[config.mk]
export PLATFORM = ihp-sg13g2
export DESIGN_NAME = memwb_stage_reg_flat
export DESIGN_NICKNAME = d
export VERILOG_FILES = /design/src/rtl/memwb_stage_reg_if.sv /design/src/rtl/memwb_stage_reg.sv /design/src/flat_wrapper.sv
export SDC_FILE = /design/constraint.sdc
export NUM_CORES = 1
export LEC_CHECK = 0
export ABC_AREA = 1
export BUFFER_PORTS_ARGS = -buffer_cell sg13g2_buf_2
export CORE_MARGIN = 35
export CORE_UTILIZATION = 35
export DETAILED_ROUTE_END_ITERATION = 10
export PLACE_DENSITY = 0.63
export SKIP_LAST_GASP = 1
export SYNTH_ARGS = -nofsm -noshare
export SYNTH_HDL_FRONTEND = slang
export SYNTH_SLANG_ARGS = --single-unit
[constraint.sdc]
create_clock -name clk -period 5.1 [get_ports clk]
set_clock_uncertainty 0.05 [all_clocks]
set_input_delay 0.51 -clock clk [delete_from_list [all_inputs] [get_ports clk]]
set_output_delay 0.51 -clock clk [all_outputs]
set_load 0.01 [all_outputs]
[src/rtl/memwb_stage_reg_if.sv]
// Purpose : valid/ready payload link carrying one MEM/WB writeback entry.
// Latency : none (wires only).
// Backpressure: the slave drives ready; master holds valid and payload until taken.
//
// Signals:
//   valid  - entry present (master -> slave)
//   ready  - slave can take the entry (slave -> master)
//   wreg   - register-write strobe
//   m2reg  - writeback source select: 1 = mem, 0 = alu
//   rd     - destination register number
//   alu    - ALU result
//   mem    - memory read data
interface memwb_stage_reg_if #(
    parameter int DATA_W = 32,
    parameter int REG_W  = 5
);
    logic              valid;
    logic              ready;
    logic              wreg;
    logic              m2reg;
    logic [REG_W-1:0]  rd;
    logic [DATA_W-1:0] alu;
    logic [DATA_W-1:0] mem;

    modport master (
        output valid, wreg, m2reg, rd, alu, mem,
        input  ready
    );

    modport slave (
        input  valid, wreg, m2reg, rd, alu, mem,
        output ready
    );
endinterface

[src/rtl/memwb_stage_reg.sv]
// Purpose : elastic MEM/WB pipeline register (head + skid entry) that also forms
//           the final writeback data and the qualified register-file write strobe.
// Latency : 1 cycle in->out, full throughput; in_ready and out_valid are registered.
// Backpressure: up.ready drops only when both head and skid are full; payload holds while stalled.
//
// Ports:
//   clk, rst      - rising-edge clock, asynchronous active-high reset
//   flush         - drop every held and incoming entry at the next edge
//   up (slave)    - MEM-side entry: valid/ready + wreg, m2reg, rd, alu, mem
//   dn (master)   - WB-side head entry; dn.wreg is the qualified write strobe
//   wb_data       - dn.m2reg ? dn.mem : dn.alu
//   stall_cnt     - cycles with head valid and downstream not ready (MEMWB_PERF_EN)
//   flush_cnt     - flushes that hit at least one valid entry (MEMWB_PERF_EN)
// Optional feature macro: MEMWB_PERF_EN (undefined: counters read 0, no counter logic).
module memwb_stage_reg #(
    parameter int DATA_W         = 32,
    parameter int REG_W          = 5,
    parameter int ZERO_REG_GUARD = 1
) (
    input  logic                clk,
    input  logic                rst,
    input  logic                flush,
    memwb_stage_reg_if.slave    up,
    memwb_stage_reg_if.master   dn,
    output logic [DATA_W-1:0]   wb_data,
    output logic [31:0]         stall_cnt,
    output logic [15:0]         flush_cnt
);

    localparam bit GUARD_R0 = (ZERO_REG_GUARD != 0);

    typedef struct packed {
        logic              wreg;
        logic              m2reg;
        logic [REG_W-1:0]  rd;
        logic [DATA_W-1:0] alu;
        logic [DATA_W-1:0] mem;
    } payload_t;

    typedef enum logic [1:0] {
        ST_EMPTY = 2'd0,
        ST_ONE   = 2'd1,
        ST_TWO   = 2'd2
    } state_t;

    state_t   state_q, state_d;
    logic     in_ready_q, in_ready_d;
    logic     out_valid_q, out_valid_d;
    payload_t head_q, head_d;
    payload_t skid_q, skid_d;
    payload_t in_pl;

    logic accept;
    logic consume;

    always_comb begin
        in_pl       = '0;
        in_pl.wreg  = up.wreg;
        in_pl.m2reg = up.m2reg;
        in_pl.rd    = up.rd;
        in_pl.alu   = up.alu;
        in_pl.mem   = up.mem;
    end

    // Both handshakes use only registered ready/valid on our side.
    assign accept  = up.valid && in_ready_q;
    assign consume = out_valid_q && dn.ready;

    always_comb begin
        state_d = state_q;
        head_d  = head_q;
        skid_d  = skid_q;

        if (flush) begin
            // Payload registers keep their stale contents; only occupancy clears.
            state_d = ST_EMPTY;
        end else begin
            case (state_q)
                ST_EMPTY: begin
                    if (accept) begin
                        head_d  = in_pl;
                        state_d = ST_ONE;
                    end
                end
                ST_ONE: begin
                    if (accept && consume) begin
                        head_d = in_pl;
                    end else if (accept) begin
                        skid_d  = in_pl;
                        state_d = ST_TWO;
                    end else if (consume) begin
                        state_d = ST_EMPTY;
                    end
                end
                ST_TWO: begin
                    // in_ready is low here, so accept cannot occur.
                    if (consume) begin
                        head_d  = skid_q;
                        state_d = ST_ONE;
                    end
                end
                default: state_d = ST_EMPTY;
            endcase
        end

        in_ready_d  = (state_d != ST_TWO);
        out_valid_d = (state_d != ST_EMPTY);
    end

    always_ff @(posedge clk or posedge rst) begin
        if (rst) begin
            state_q     <= ST_EMPTY;
            in_ready_q  <= 1'b1;
            out_valid_q <= 1'b0;
            head_q      <= '0;
            skid_q      <= '0;
        end else begin
            state_q     <= state_d;
            in_ready_q  <= in_ready_d;
            out_valid_q <= out_valid_d;
            head_q      <= head_d;
            skid_q      <= skid_d;
        end
    end

    assign up.ready = in_ready_q;
    assign dn.valid = out_valid_q;
    assign dn.m2reg = head_q.m2reg;
    assign dn.rd    = head_q.rd;
    assign dn.alu   = head_q.alu;
    assign dn.mem   = head_q.mem;
    // Strobe is gated by valid so stale head contents never write the regfile.
    assign dn.wreg  = head_q.wreg && out_valid_q && !(GUARD_R0 && (head_q.rd == '0));
    assign wb_data  = head_q.m2reg ? head_q.mem : head_q.alu;

`ifdef MEMWB_PERF_EN
    logic [31:0] stall_cnt_q, stall_cnt_d;
    logic [15:0] flush_cnt_q, flush_cnt_d;

    always_comb begin
        stall_cnt_d = stall_cnt_q;
        flush_cnt_d = flush_cnt_q;
        if (out_valid_q && !dn.ready && (stall_cnt_q != 32'hFFFF_FFFF)) begin
            stall_cnt_d = stall_cnt_q + 32'd1;
        end
        // A flush of an already-empty stage is not an event worth counting.
        if (flush && (state_q != ST_EMPTY) && (flush_cnt_q != 16'hFFFF)) begin
            flush_cnt_d = flush_cnt_q + 16'd1;
        end
    end

    always_ff @(posedge clk or posedge rst) begin
        if (rst) begin
            stall_cnt_q <= '0;
            flush_cnt_q <= '0;
        end else begin
            stall_cnt_q <= stall_cnt_d;
            flush_cnt_q <= flush_cnt_d;
        end
    end

    assign stall_cnt = stall_cnt_q;
    assign flush_cnt = flush_cnt_q;
`else
    assign stall_cnt = '0;
    assign flush_cnt = '0;
`endif

endmodule

[src/flat_wrapper.sv]
// flat-port wrapper written by rule: the top's interface ports become plain ports
module memwb_stage_reg_flat 
#(
    parameter int DATA_W         = 32,
    parameter int REG_W          = 5,
    parameter int ZERO_REG_GUARD = 1
)
  (clk, rst, flush, wb_data, stall_cnt, flush_cnt, up_valid, up_wreg, up_m2reg, up_rd, up_alu, up_mem, up_ready, dn_valid, dn_wreg, dn_m2reg, dn_rd, dn_alu, dn_mem, dn_ready);
  memwb_stage_reg_if #(.DATA_W(DATA_W), .REG_W(REG_W)) up_i ();
  memwb_stage_reg_if #(.DATA_W(DATA_W), .REG_W(REG_W)) dn_i ();
  input  logic clk;
  input  logic rst;
  input  logic flush;
  output logic [DATA_W-1:0] wb_data;
  output logic [31:0] stall_cnt;
  output logic [15:0] flush_cnt;
  input wire logic [$bits(up_i.valid)-1:0] up_valid;
  input wire logic [$bits(up_i.wreg)-1:0] up_wreg;
  input wire logic [$bits(up_i.m2reg)-1:0] up_m2reg;
  input wire logic [$bits(up_i.rd)-1:0] up_rd;
  input wire logic [$bits(up_i.alu)-1:0] up_alu;
  input wire logic [$bits(up_i.mem)-1:0] up_mem;
  output wire logic [$bits(up_i.ready)-1:0] up_ready;
  output wire logic [$bits(dn_i.valid)-1:0] dn_valid;
  output wire logic [$bits(dn_i.wreg)-1:0] dn_wreg;
  output wire logic [$bits(dn_i.m2reg)-1:0] dn_m2reg;
  output wire logic [$bits(dn_i.rd)-1:0] dn_rd;
  output wire logic [$bits(dn_i.alu)-1:0] dn_alu;
  output wire logic [$bits(dn_i.mem)-1:0] dn_mem;
  input wire logic [$bits(dn_i.ready)-1:0] dn_ready;
  assign up_i.valid = up_valid;
  assign up_i.wreg = up_wreg;
  assign up_i.m2reg = up_m2reg;
  assign up_i.rd = up_rd;
  assign up_i.alu = up_alu;
  assign up_i.mem = up_mem;
  assign up_ready = up_i.ready;
  assign dn_valid = dn_i.valid;
  assign dn_wreg = dn_i.wreg;
  assign dn_m2reg = dn_i.m2reg;
  assign dn_rd = dn_i.rd;
  assign dn_alu = dn_i.alu;
  assign dn_mem = dn_i.mem;
  assign dn_i.ready = dn_ready;
  memwb_stage_reg #(.DATA_W(DATA_W), .REG_W(REG_W), .ZERO_REG_GUARD(ZERO_REG_GUARD)) u_core (.clk(clk), .rst(rst), .flush(flush), .up(up_i), .dn(dn_i), .wb_data(wb_data), .stall_cnt(stall_cnt), .flush_cnt(flush_cnt));
endmodule
==> flow_metrics.env, run 1 <==
export IMPL_status="complete, but fails checks"
export IMPL_violations="max-fanout violations"
export IMPL_slew_headroom_pct=88.0
export IMPL_synth_cell_area_sq_mm=0.0148
export IMPL_hp_class="reg -> reg"
export IMPL_htreeDepth=5
export IMPL_tns_ps=0
export IMPL_via_per_inst=5.44
export IMPL_antenna_found_initial=0
export IMPL_wl_per_cell_microns=30.6
export IMPL_period_share_pct=44.9
export IMPL_initial_utilization_pct=36.1
export IMPL_max_freq_mhz=437
export IMPL_die_area_sq_mm=0.0761
export IMPL_cts_sinks=146
export IMPL_worst_slew_pin_slew_ps=300
export IMPL_start_kind="flop"
export IMPL_cts_tree="built"
export IMPL_grt_max_degree=17
export IMPL_power_density_mw_per_mm2=287
export IMPL_root_buffer="buf_8"
export IMPL_dr_total_vias=6812
export IMPL_clk_pin_slew_ps=30
export IMPL_numCtsBuffers=49
export IMPL_core_sq_mm=0.0412
export IMPL_layout_drive_gt1_share_pct=19.4
export IMPL_critPathArrivalTime_ps=1730
export IMPL_io_pins=229
export IMPL_hold_buffers=0
export IMPL_drv_cap=0
export IMPL_syn_inst=1038
export IMPL_totalWireLength_microns=38300
export IMPL_critPathCaptureType="output port"
export IMPL_drv_fanout=1
export IMPL_fin_crit_ps=2290
export IMPL_area_delta_synth_final_pct=16.5
export IMPL_ir_worst_vdd_uv=3870
export IMPL_final_setup_viol_count=0
export IMPL_ys_types=20
export IMPL_final_util_pct=42.0
export IMPL_cts_resized=0
export IMPL_synth_seq_area_share_pct=48.2
export IMPL_port_buffers=180
export IMPL_grt_pass1_wl_microns=55300
export IMPL_hold_viol=0
export IMPL_ys_seq_elements=146
export IMPL_crit_fanout=8
export IMPL_first_global_vias=7139
export IMPL_fin_hold_ws_ps=235
export IMPL_grt_overflow_total=0
export IMPL_drc=0
export IMPL_postCtsSetupBuffers=0
export IMPL_synth_top_area_share_pct=48.2
export IMPL_antenna_left=0
export IMPL_nWellTaps=0
export IMPL_drtIter0Drc=231
export IMPL_path_class="reg -> out"
export IMPL_rsz0062_at_grt="no"
export IMPL_dr_pass1_iters=5
export IMPL_leakage_nw=1590
export IMPL_grt_usage_pct=6.50
export IMPL_row_count=53
export IMPL_ys_top_cells_by_area="dfrbpq_1 48%, nand2_1 18%, nand3_1 8.7%"
export IMPL_syn_area_per_cell_sq_um=14.3
export IMPL_report_final_slew_viol_count=0
export IMPL_die_h_microns=276
export IMPL_routabilityCongestion=0.580
export IMPL_dp_hpwl_microns=31500
export IMPL_required_ps=4540
export IMPL_antenna_cells=0
export IMPL_die_w_microns=276
export IMPL_final_nets=1317
export IMPL_cts_max_path_buffers=3
export IMPL_synth_area_leader_cell="dfrbpq_1"
export IMPL_worstSkewPairLatency_ps=370
export IMPL_r2r_setup_slack_ps=3070
export IMPL_yosys_warnings=1
-- placed cells by master, fill, tap and decap left out --
master      n
mux2_1     32
nor2_2      2
dfrbpq_1  146
a21oi_2     1
o21ai_1    71
nor3_1      2
inv_4       1
a21oi_1     1
nand2_1   365
buf_2     180
inv_1      89
nor2_1      2
buf_1     111
nand2_2     7
buf_8      33
nand3_1   143
tielo      48
inv_2       3
buf_16     16
-- per-stage QoR --
stage,power [mW],setup slack [ps],instances,instance area (sq um)
after CTS,5.00,2730,1253,17300
after detailed placement,3.64,2890,1190,15700
after global routing,5.21,2610,1253,17300
final,4.96,2810,1253,17300
after floorplan,3.20,1840,1085,15200
after global placement,3.61,2930,1190,15700
-- worst paths after layout --
kind                                                    start  cells after the start                       endpoint
min in group asynchronous                                 rst                      2  u_core.skid_q[30]$_DFFE_PP0P_
worst max-delay path              u_core.dn.m2reg$_DFFE_PP0P_                      5                    wb_data[24]
worst max register to register    u_core.state_q[0]$_DFF_PP0_                     11  u_core.dn.alu[22]$_DFFE_PP0P_
worst min-delay path            u_core.skid_q[61]$_DFFE_PP0P_                      2  u_core.skid_q[61]$_DFFE_PP0P_
max in group asynchronous                                 rst                      7  u_core.skid_q[11]$_DFFE_PP0P_
worst min register to register  u_core.skid_q[61]$_DFFE_PP0P_                      2  u_core.skid_q[61]$_DFFE_PP0P_
-- registers in the layout, indices dropped and copies added, names as in the netlist --
signal           count
u_core.dn.mem       32
u_core.dn.m2reg      1
u_core.state_q       2
u_core.dn.valid      1
u_core.dn.alu       32
u_core.head_q        1
u_core.skid_q       71
u_core.up.ready      1
u_core.dn.rd         5
-- synthesized netlist by cell type --
| library cell | number |
|---|---|
| nand2_1 | 365 |
| dfrbpq_1 | 146 |
| nand3_1 | 143 |
| buf_1 | 124 |
| inv_1 | 75 |
| o21ai_1 | 71 |
| mux2_1 | 32 |
| buf_2 | 31 |
| buf_8 | 28 |
| nand2_2 | 7 |
| inv_2 | 3 |
| buf_4 | 2 |
| nor2_1 | 2 |
| nor2_2 | 2 |
| nor3_1 | 2 |
| a21oi_1 | 1 |
| a21oi_2 | 1 |
| buf_16 | 1 |
| inv_4 | 1 |
| tielo | 1 |
-- area by class of cell --
type	count	area, sq um
multi-input cells	626	5330
inverters	79	441
fillers	2585	23900
clock inverters	14	76.2
repair buffers	291	2440
clock buffers	49	1500
flip-flops and latches	146	7150
tie cells	48	348
-- worst max-delay path: stages (launching register included) --
cell and delay, ps:
dfrbpq_1 240, buf_1 290, buf_1 280, buf_1 240
mux2_1 210, buf_2 100
-- layer usage --
| metal | wire (microns) | vias up | GRT usage, % | share of wire (%) |
|---|---|---|---|---|
| Metal1 | - | 3641 | - | - |
| Metal3 | 17700 | 76 | 11.0 | 46 |
| Metal2 | 20200 | 3095 | 15.3 | 53 |
| Metal5 | 0 | - | 0 | 0 |
| Metal4 | 441 | 0 | 0.0720 | 1.2 |
-- kinds of logic (layout without fill, tap and decap cells) --
family | Yosys count | after routing | share of synthesized area [%]
compound gates | 73 | 73 | 4.50
other cells | 1 | 48 | 0.0489
buf+inv | 265 | 433 | 15.9
mux | 32 | 32 | 3.91
simple gates | 521 | 521 | 27.5
flops | 146 | 146 | 48.2
-- where the power goes --
group,internal (mW),total [mW],switching (mW)
sequential,2.26,2.49,0.231
clock,0.937,1.35,0.416
combinational,0.497,1.12,0.623
Power figures use the tool's default switching activity.
==> inputs of run 2 (changes only) <==
--- a/config.mk
+++ b/config.mk
@@ -10,7 +10,7 @@
 export CORE_MARGIN = 35
 export CORE_UTILIZATION = 35
 export DETAILED_ROUTE_END_ITERATION = 10
-export PLACE_DENSITY = 0.63
+export PLACE_DENSITY = 0.66
 export SKIP_LAST_GASP = 1
 export SYNTH_ARGS = -nofsm -noshare
 export SYNTH_HDL_FRONTEND = slang
==> constraint.sdc (replaced) <==
create_clock -name clk -period 1.9 [get_ports clk]
set_clock_uncertainty 0.05 [all_clocks]
set_input_delay 0.19 -clock clk [delete_from_list [all_inputs] [get_ports clk]]
set_output_delay 0.19 -clock clk [all_outputs]
set_load 0.01 [all_outputs]
==> flow_metrics.env, run 2 (same netlist as run 1, synthesis figures left out) <==
export IMPL_status="complete, but fails checks"
export IMPL_violations="max-fanout violations"
export IMPL_core_sq_mm=0.0412
export IMPL_hp_class="in -> reg"
export IMPL_final_util_pct=45.1
export IMPL_drtIter0Drc=245
export IMPL_root_buffer="buf_8"
export IMPL_antenna_cells=0
export IMPL_dr_wl_metal4_microns=506
export IMPL_die_w_microns=276
export IMPL_layout_drive_gt1_share_pct=18.8
export IMPL_cts_tree="built"
export IMPL_grt_overflow_total=0
export IMPL_critPathArrivalTime_ps=1430
export IMPL_nWellTaps=0
export IMPL_period_share_pct=88.2
export IMPL_cts_resized=0
export IMPL_layout_common_cells="365 x nand2_1, 188 x buf_2, 146 x dfrbpq_1, 143 x nand3_1, 118 x buf_1"
export IMPL_dp_hpwl_microns=31600
export IMPL_required_ps=1660
export IMPL_dr_wl_metal3_microns=17900
export IMPL_initial_utilization_pct=36.1
export IMPL_drc=0
export IMPL_worstSkewPairLatency_ps=370
export IMPL_wirelength_metal2_microns=20800
export IMPL_drv_fanout=1
export IMPL_totalWireLength_microns=39200
export IMPL_die_h_microns=276
export IMPL_grt_max_degree=17
export IMPL_totalPowerFinal_mw=13.4
export IMPL_numPlacedInstances=1205
export IMPL_grt_pass1_wl_microns=56900
export IMPL_final_nets=1403
export IMPL_worst_slack_ps=225
export IMPL_dr_pass1_iters=5
export IMPL_pre_cts_ws_ps=440
export IMPL_htreeDepth=5
export IMPL_drv_cap=0
export IMPL_tns_ps=0
export IMPL_wl_per_cell_microns=29.3
export IMPL_max_freq_mhz=597
export IMPL_leakage_nw=1540
export IMPL_numCtsBuffers=49
export IMPL_num_fill_cells=2506
export IMPL_crit_fanout=8
export IMPL_power_density_mw_per_mm2=724
export IMPL_path_class="reg -> out"
export IMPL_regMostFlops="u_core.skid_q"
export IMPL_first_global_vias=7522
export IMPL_antenna_left=0
export IMPL_worst_slew_pin_slew_ps=252
export IMPL_critPathCaptureType="output port"
export IMPL_start_kind="flop"
export IMPL_mostFrequentLayoutCell="nand2_1"
export IMPL_grt_usage_pct=6.65
export IMPL_area_delta_synth_final_pct=25.1
export IMPL_rsz0062_at_grt="no"
export IMPL_fin_cells=1339
export IMPL_via_per_inst=5.33
export IMPL_clk_pin_slew_ps=30
export IMPL_ir_worst_vdd_uv=19900
export IMPL_hold_viol=0
export IMPL_routabilityCongestion=0.596
export IMPL_final_setup_viol_count=0
export IMPL_port_buffers=180
export IMPL_dr_total_vias=7132
export IMPL_report_final_slew_viol_count=0
export IMPL_fin_crit_ps=1670
export IMPL_slew_headroom_pct=90.0
export IMPL_die_area_sq_mm=0.0761
export IMPL_antenna_found_initial=0
export IMPL_cts_sinks=146
export IMPL_largest_reg_flops=71
export IMPL_io_pins=229
export IMPL_cts_max_path_buffers=3
export IMPL_row_count=53
run 2: cell types whose count changed in the layout (fill, tap and decap cells not counted):
cell	previous run	this run
inv_1	89	88
dlygate4sd3_1	0	71
inv_2	3	4
buf_1	111	118
buf_2	180	188
run 2: stage by stage:
step	hold slack, ps	instance area (sq um)
finish	30.2	18600
global route	17.7	18600
CTS	14.5	18600
detailed placement	231	15800
global placement	228	15800
floorplan	215	15200
run 2: final cells by class:
cell class	count	area [sq um]	area share (%)
flip-flops and latches	146	7150	38.5
inverters	79	443	2.38
tie cells	48	348	1.88
multi-input cells	626	5330	28.7
clock buffers	49	1500	8.10
clock inverters	14	76.2	0.410
repair buffers	377	3720	20.0
run 2: path summary, 6_finish.rpt:
path,startpoint,end,slack [ps],cells past startpoint
hold / removal,flush,u_core.state_q[0]$_DFF_PP0_,30,4
setup / recovery,u_core.dn.m2reg$_DFFE_PP0P_,wb_data[25],230,4
min in group asynchronous,rst,u_core.skid_q[18]$_DFFE_PP0P_,230,3
setup reg to reg,u_core.state_q[1]$_DFF_PP0_,u_core.dn.mem[8]$_DFFE_PP0P_,430,8
max in group asynchronous,rst,u_core.dn.alu[5]$_DFFE_PP0P_,1130,5
hold reg to reg,u_core.skid_q[69]$_DFFE_PP0P_,u_core.skid_q[69]$_DFFE_PP0P_,240,2
run 2: per-layer routing:
layer / part of all wire [%] / vias up / global-route usage, %
Metal5: 0 / - / 0
Metal4: 1.3 / 0 / 0
Metal3: 46 / 101 / 11.1
Metal2: 53 / 3207 / 15.9
Metal1: - / 3824 / -
run 2: what timing repair did:
action | CTS | global route
setup buffers | 0 | 0
hold buffers | 71 | 0
endpoints found under the hold margin | 77 | 0
setup endpoints to repair | 0 | 0
run 2: critical path, cell delays in order, from the launching register on:
cell	delay (ps)
dfrbpq_1	270
buf_2	230
buf_1	250
mux2_1	210
buf_2	90
run 2: where the power goes:
group	switching, mW	internal, mW
Clock	1.11	2.52
Sequential	0.617	6.06
Combinational	1.70	1.43
Total	3.43	10.0
==> inputs of run 3 (changes only) <==
--- a/config.mk
+++ b/config.mk
@@ -10,7 +10,7 @@
 export CORE_MARGIN = 35
 export CORE_UTILIZATION = 35
 export DETAILED_ROUTE_END_ITERATION = 10
-export PLACE_DENSITY = 0.66
+export PLACE_DENSITY = 0.63
 export SKIP_LAST_GASP = 1
 export SYNTH_ARGS = -nofsm -noshare
 export SYNTH_HDL_FRONTEND = slang
==> constraint.sdc (replaced) <==
create_clock -name clk -period 1.75 [get_ports clk]
set_clock_uncertainty 0.05 [all_clocks]
set_input_delay 0.175 -clock clk [delete_from_list [all_inputs] [get_ports clk]]
set_output_delay 0.175 -clock clk [all_outputs]
set_load 0.01 [all_outputs]
==> flow_metrics.env, run 3 (same netlist as run 1, synthesis figures left out) <==
export IMPL_slew_headroom_pct=86.4
export IMPL_die_w_microns=276
export IMPL_grt_max_degree=17
export IMPL_cp_slowest_cell="dfrbpq_1"
export IMPL_report_final_slew_viol_count=0
export IMPL_die_h_microns=276
export IMPL_via_per_inst=5.32
export IMPL_multi_input_area_sq_mm=0.00533
export IMPL_rsz0062_at_grt="no"
export IMPL_critPathBufInv=3
export IMPL_critPathCaptureType="output port"
export IMPL_cts_sinks=146
export IMPL_first_global_vias=7553
export IMPL_min_delay_start="flush"
export IMPL_drv_fanout=1
export IMPL_critPathArrivalTime_ps=1320
export IMPL_ir_worst_vdd_uv=29800
export IMPL_final_nets=1407
export IMPL_dr_pass1_iters=4
export IMPL_hp_class="in -> reg"
export IMPL_grt_overflow_total=0
export IMPL_fin_crit_ps=1550
export IMPL_dp_hpwl_microns=31600
export IMPL_numCtsBuffers=49
export IMPL_path_class="reg -> out"
export IMPL_postCtsSetupBuffers=0
export IMPL_clk_pin_slew_ps=30
export IMPL_initial_utilization_pct=36.1
export IMPL_totalWireLength_microns=39400
export IMPL_fin_area_sq_mm=0.0186
export IMPL_worst_slew_pin_slew_ps=340
export IMPL_final_setup_viol_count=0
export IMPL_num_fill_cells=2523
export IMPL_drv_cap=0
export IMPL_r2r_start="u_core.state_q[1]$_DFF_PP0_"
export IMPL_power_density_mw_per_mm2=785
export IMPL_largest_reg_flops=71
export IMPL_nWellTaps=0
export IMPL_area_delta_synth_final_pct=25.5
export IMPL_routabilityCongestion=0.584
export IMPL_cts_tree="built"
export IMPL_start_kind="flop"
export IMPL_register_area_sq_mm=0.00715
export IMPL_grt_usage_pct=6.69
export IMPL_layout_drive_gt1_share_pct=18.8
export IMPL_row_count=53
export IMPL_crit_fanout=8
export IMPL_period_share_pct=88.3
export IMPL_crit_chain="buf_4 > buf_1 > mux2_1 > buf_2"
export IMPL_status="complete, but fails checks"
export IMPL_dr_total_vias=7140
export IMPL_antenna_left=0
export IMPL_regMostFlops="u_core.skid_q"
export IMPL_fin_hold_ws_ps=24.1
export IMPL_cts_max_path_buffers=3
export IMPL_mostFrequentLayoutCell="nand2_1"
export IMPL_antenna_found_initial=0
export IMPL_io_pins=229
export IMPL_wl_per_cell_microns=29.4
export IMPL_port_buffers=180
export IMPL_worstSkewPairLatency_ps=370
export IMPL_max_freq_mhz=647
export IMPL_grt_pass1_wl_microns=57500
export IMPL_root_buffer="buf_8"
export IMPL_die_area_sq_mm=0.0761
export IMPL_cp_startpoint="u_core.dn.m2reg$_DFFE_PP0P_"
export IMPL_drc=0
export IMPL_hold_viol=0
export IMPL_tns_ps=0
export IMPL_cp_top_family="buffers and inverters"
export IMPL_core_sq_mm=0.0412
export IMPL_antenna_cells=0
export IMPL_drtIter0Drc=284
export IMPL_required_ps=1520
export IMPL_leakage_nw=1530
export IMPL_placed_cell_area_sq_mm=0.0159
export IMPL_violations="max-fanout violations"
export IMPL_slowest_delay_ps=230
export IMPL_htreeDepth=5
export IMPL_layout_common_cells="365 x nand2_1, 187 x buf_2, 146 x dfrbpq_1, 143 x nand3_1, 121 x buf_1"
## run 3: changes by cell type in the layout (fill, tap and decap cells not counted)
cell   change
buf_1      +3
buf_8      +1
buf_4      +1
buf_2      -1
## run 3: tightest hold or removal path, cell delays in order
cell and delay, ps:
buf_2 80, nor2_1 60, nand2_1 60, inv_1 40
## run 3: layout make-up
type / count / share of cell area, %
clock buffer: 49 / 8.08
clock inverter: 14 / 0.409
inverter: 79 / 2.38
multi-input combinational: 626 / 28.6
sequential: 146 / 38.4
tie: 48 / 1.87
timing repair buffer: 381 / 20.3
## run 3: worst paths after layout
| kind | end | slack, ps | cells past startpoint |
|---|---|---|---|
| min | u_core.up.ready$_DFF_PP1_ | 20 | 4 |
| min in group asynchronous | u_core.skid_q[49]$_DFFE_PP0P_ | 50 | 2 |
| max in group asynchronous | u_core.dn.mem[30]$_DFFE_PP0P_ | 1020 | 5 |
| max | wb_data[26] | 200 | 4 |
| max reg2reg | u_core.dn.alu[13]$_DFFE_PP0P_ | 380 | 7 |
| min reg2reg | u_core.skid_q[49]$_DFFE_PP0P_ | 240 | 2 |
## run 3: report_power, final
group | switching (mW) | internal, mW
Sequential | 0.666 | 6.58
Clock | 1.22 | 2.73
Combinational | 1.86 | 1.56
## run 3: per-stage QoR
| step | power, mW | util [%] | setup slack, ps | cells |
|---|---|---|---|---|
| floorplan | 9.29 | - | 46.2 | 1085 |
| global placement | 10.5 | 38.6 | 355 | 1209 |
| detailed placement | 10.6 | 38.6 | 360 | 1209 |
| CTS | 14.7 | 45.2 | 151 | 1343 |
| global route | 15.3 | 45.2 | 110 | 1343 |
| finish | 14.6 | 45.2 | 204 | 1343 |
## run 3: layer usage
| layer | global-route usage (%) | share of wire (%) | wire length (microns) | up-vias |
|---|---|---|---|---|
| Metal1 | - | - | - | 3829 |
| Metal2 | 16.2 | 54 | 21300 | 3246 |
| Metal3 | 11.1 | 45 | 17700 | 65 |
| Metal4 | 0 | 0.98 | 387 | 0 |
| Metal5 | 0 | 0 | 0 | - |
## run 3: what timing repair did
action,4_1_cts,5_1_grt
hold endpoints to repair,74,0
hold buffers,71,0
resized for setup,0,0
endpoints found under the setup margin,0,0
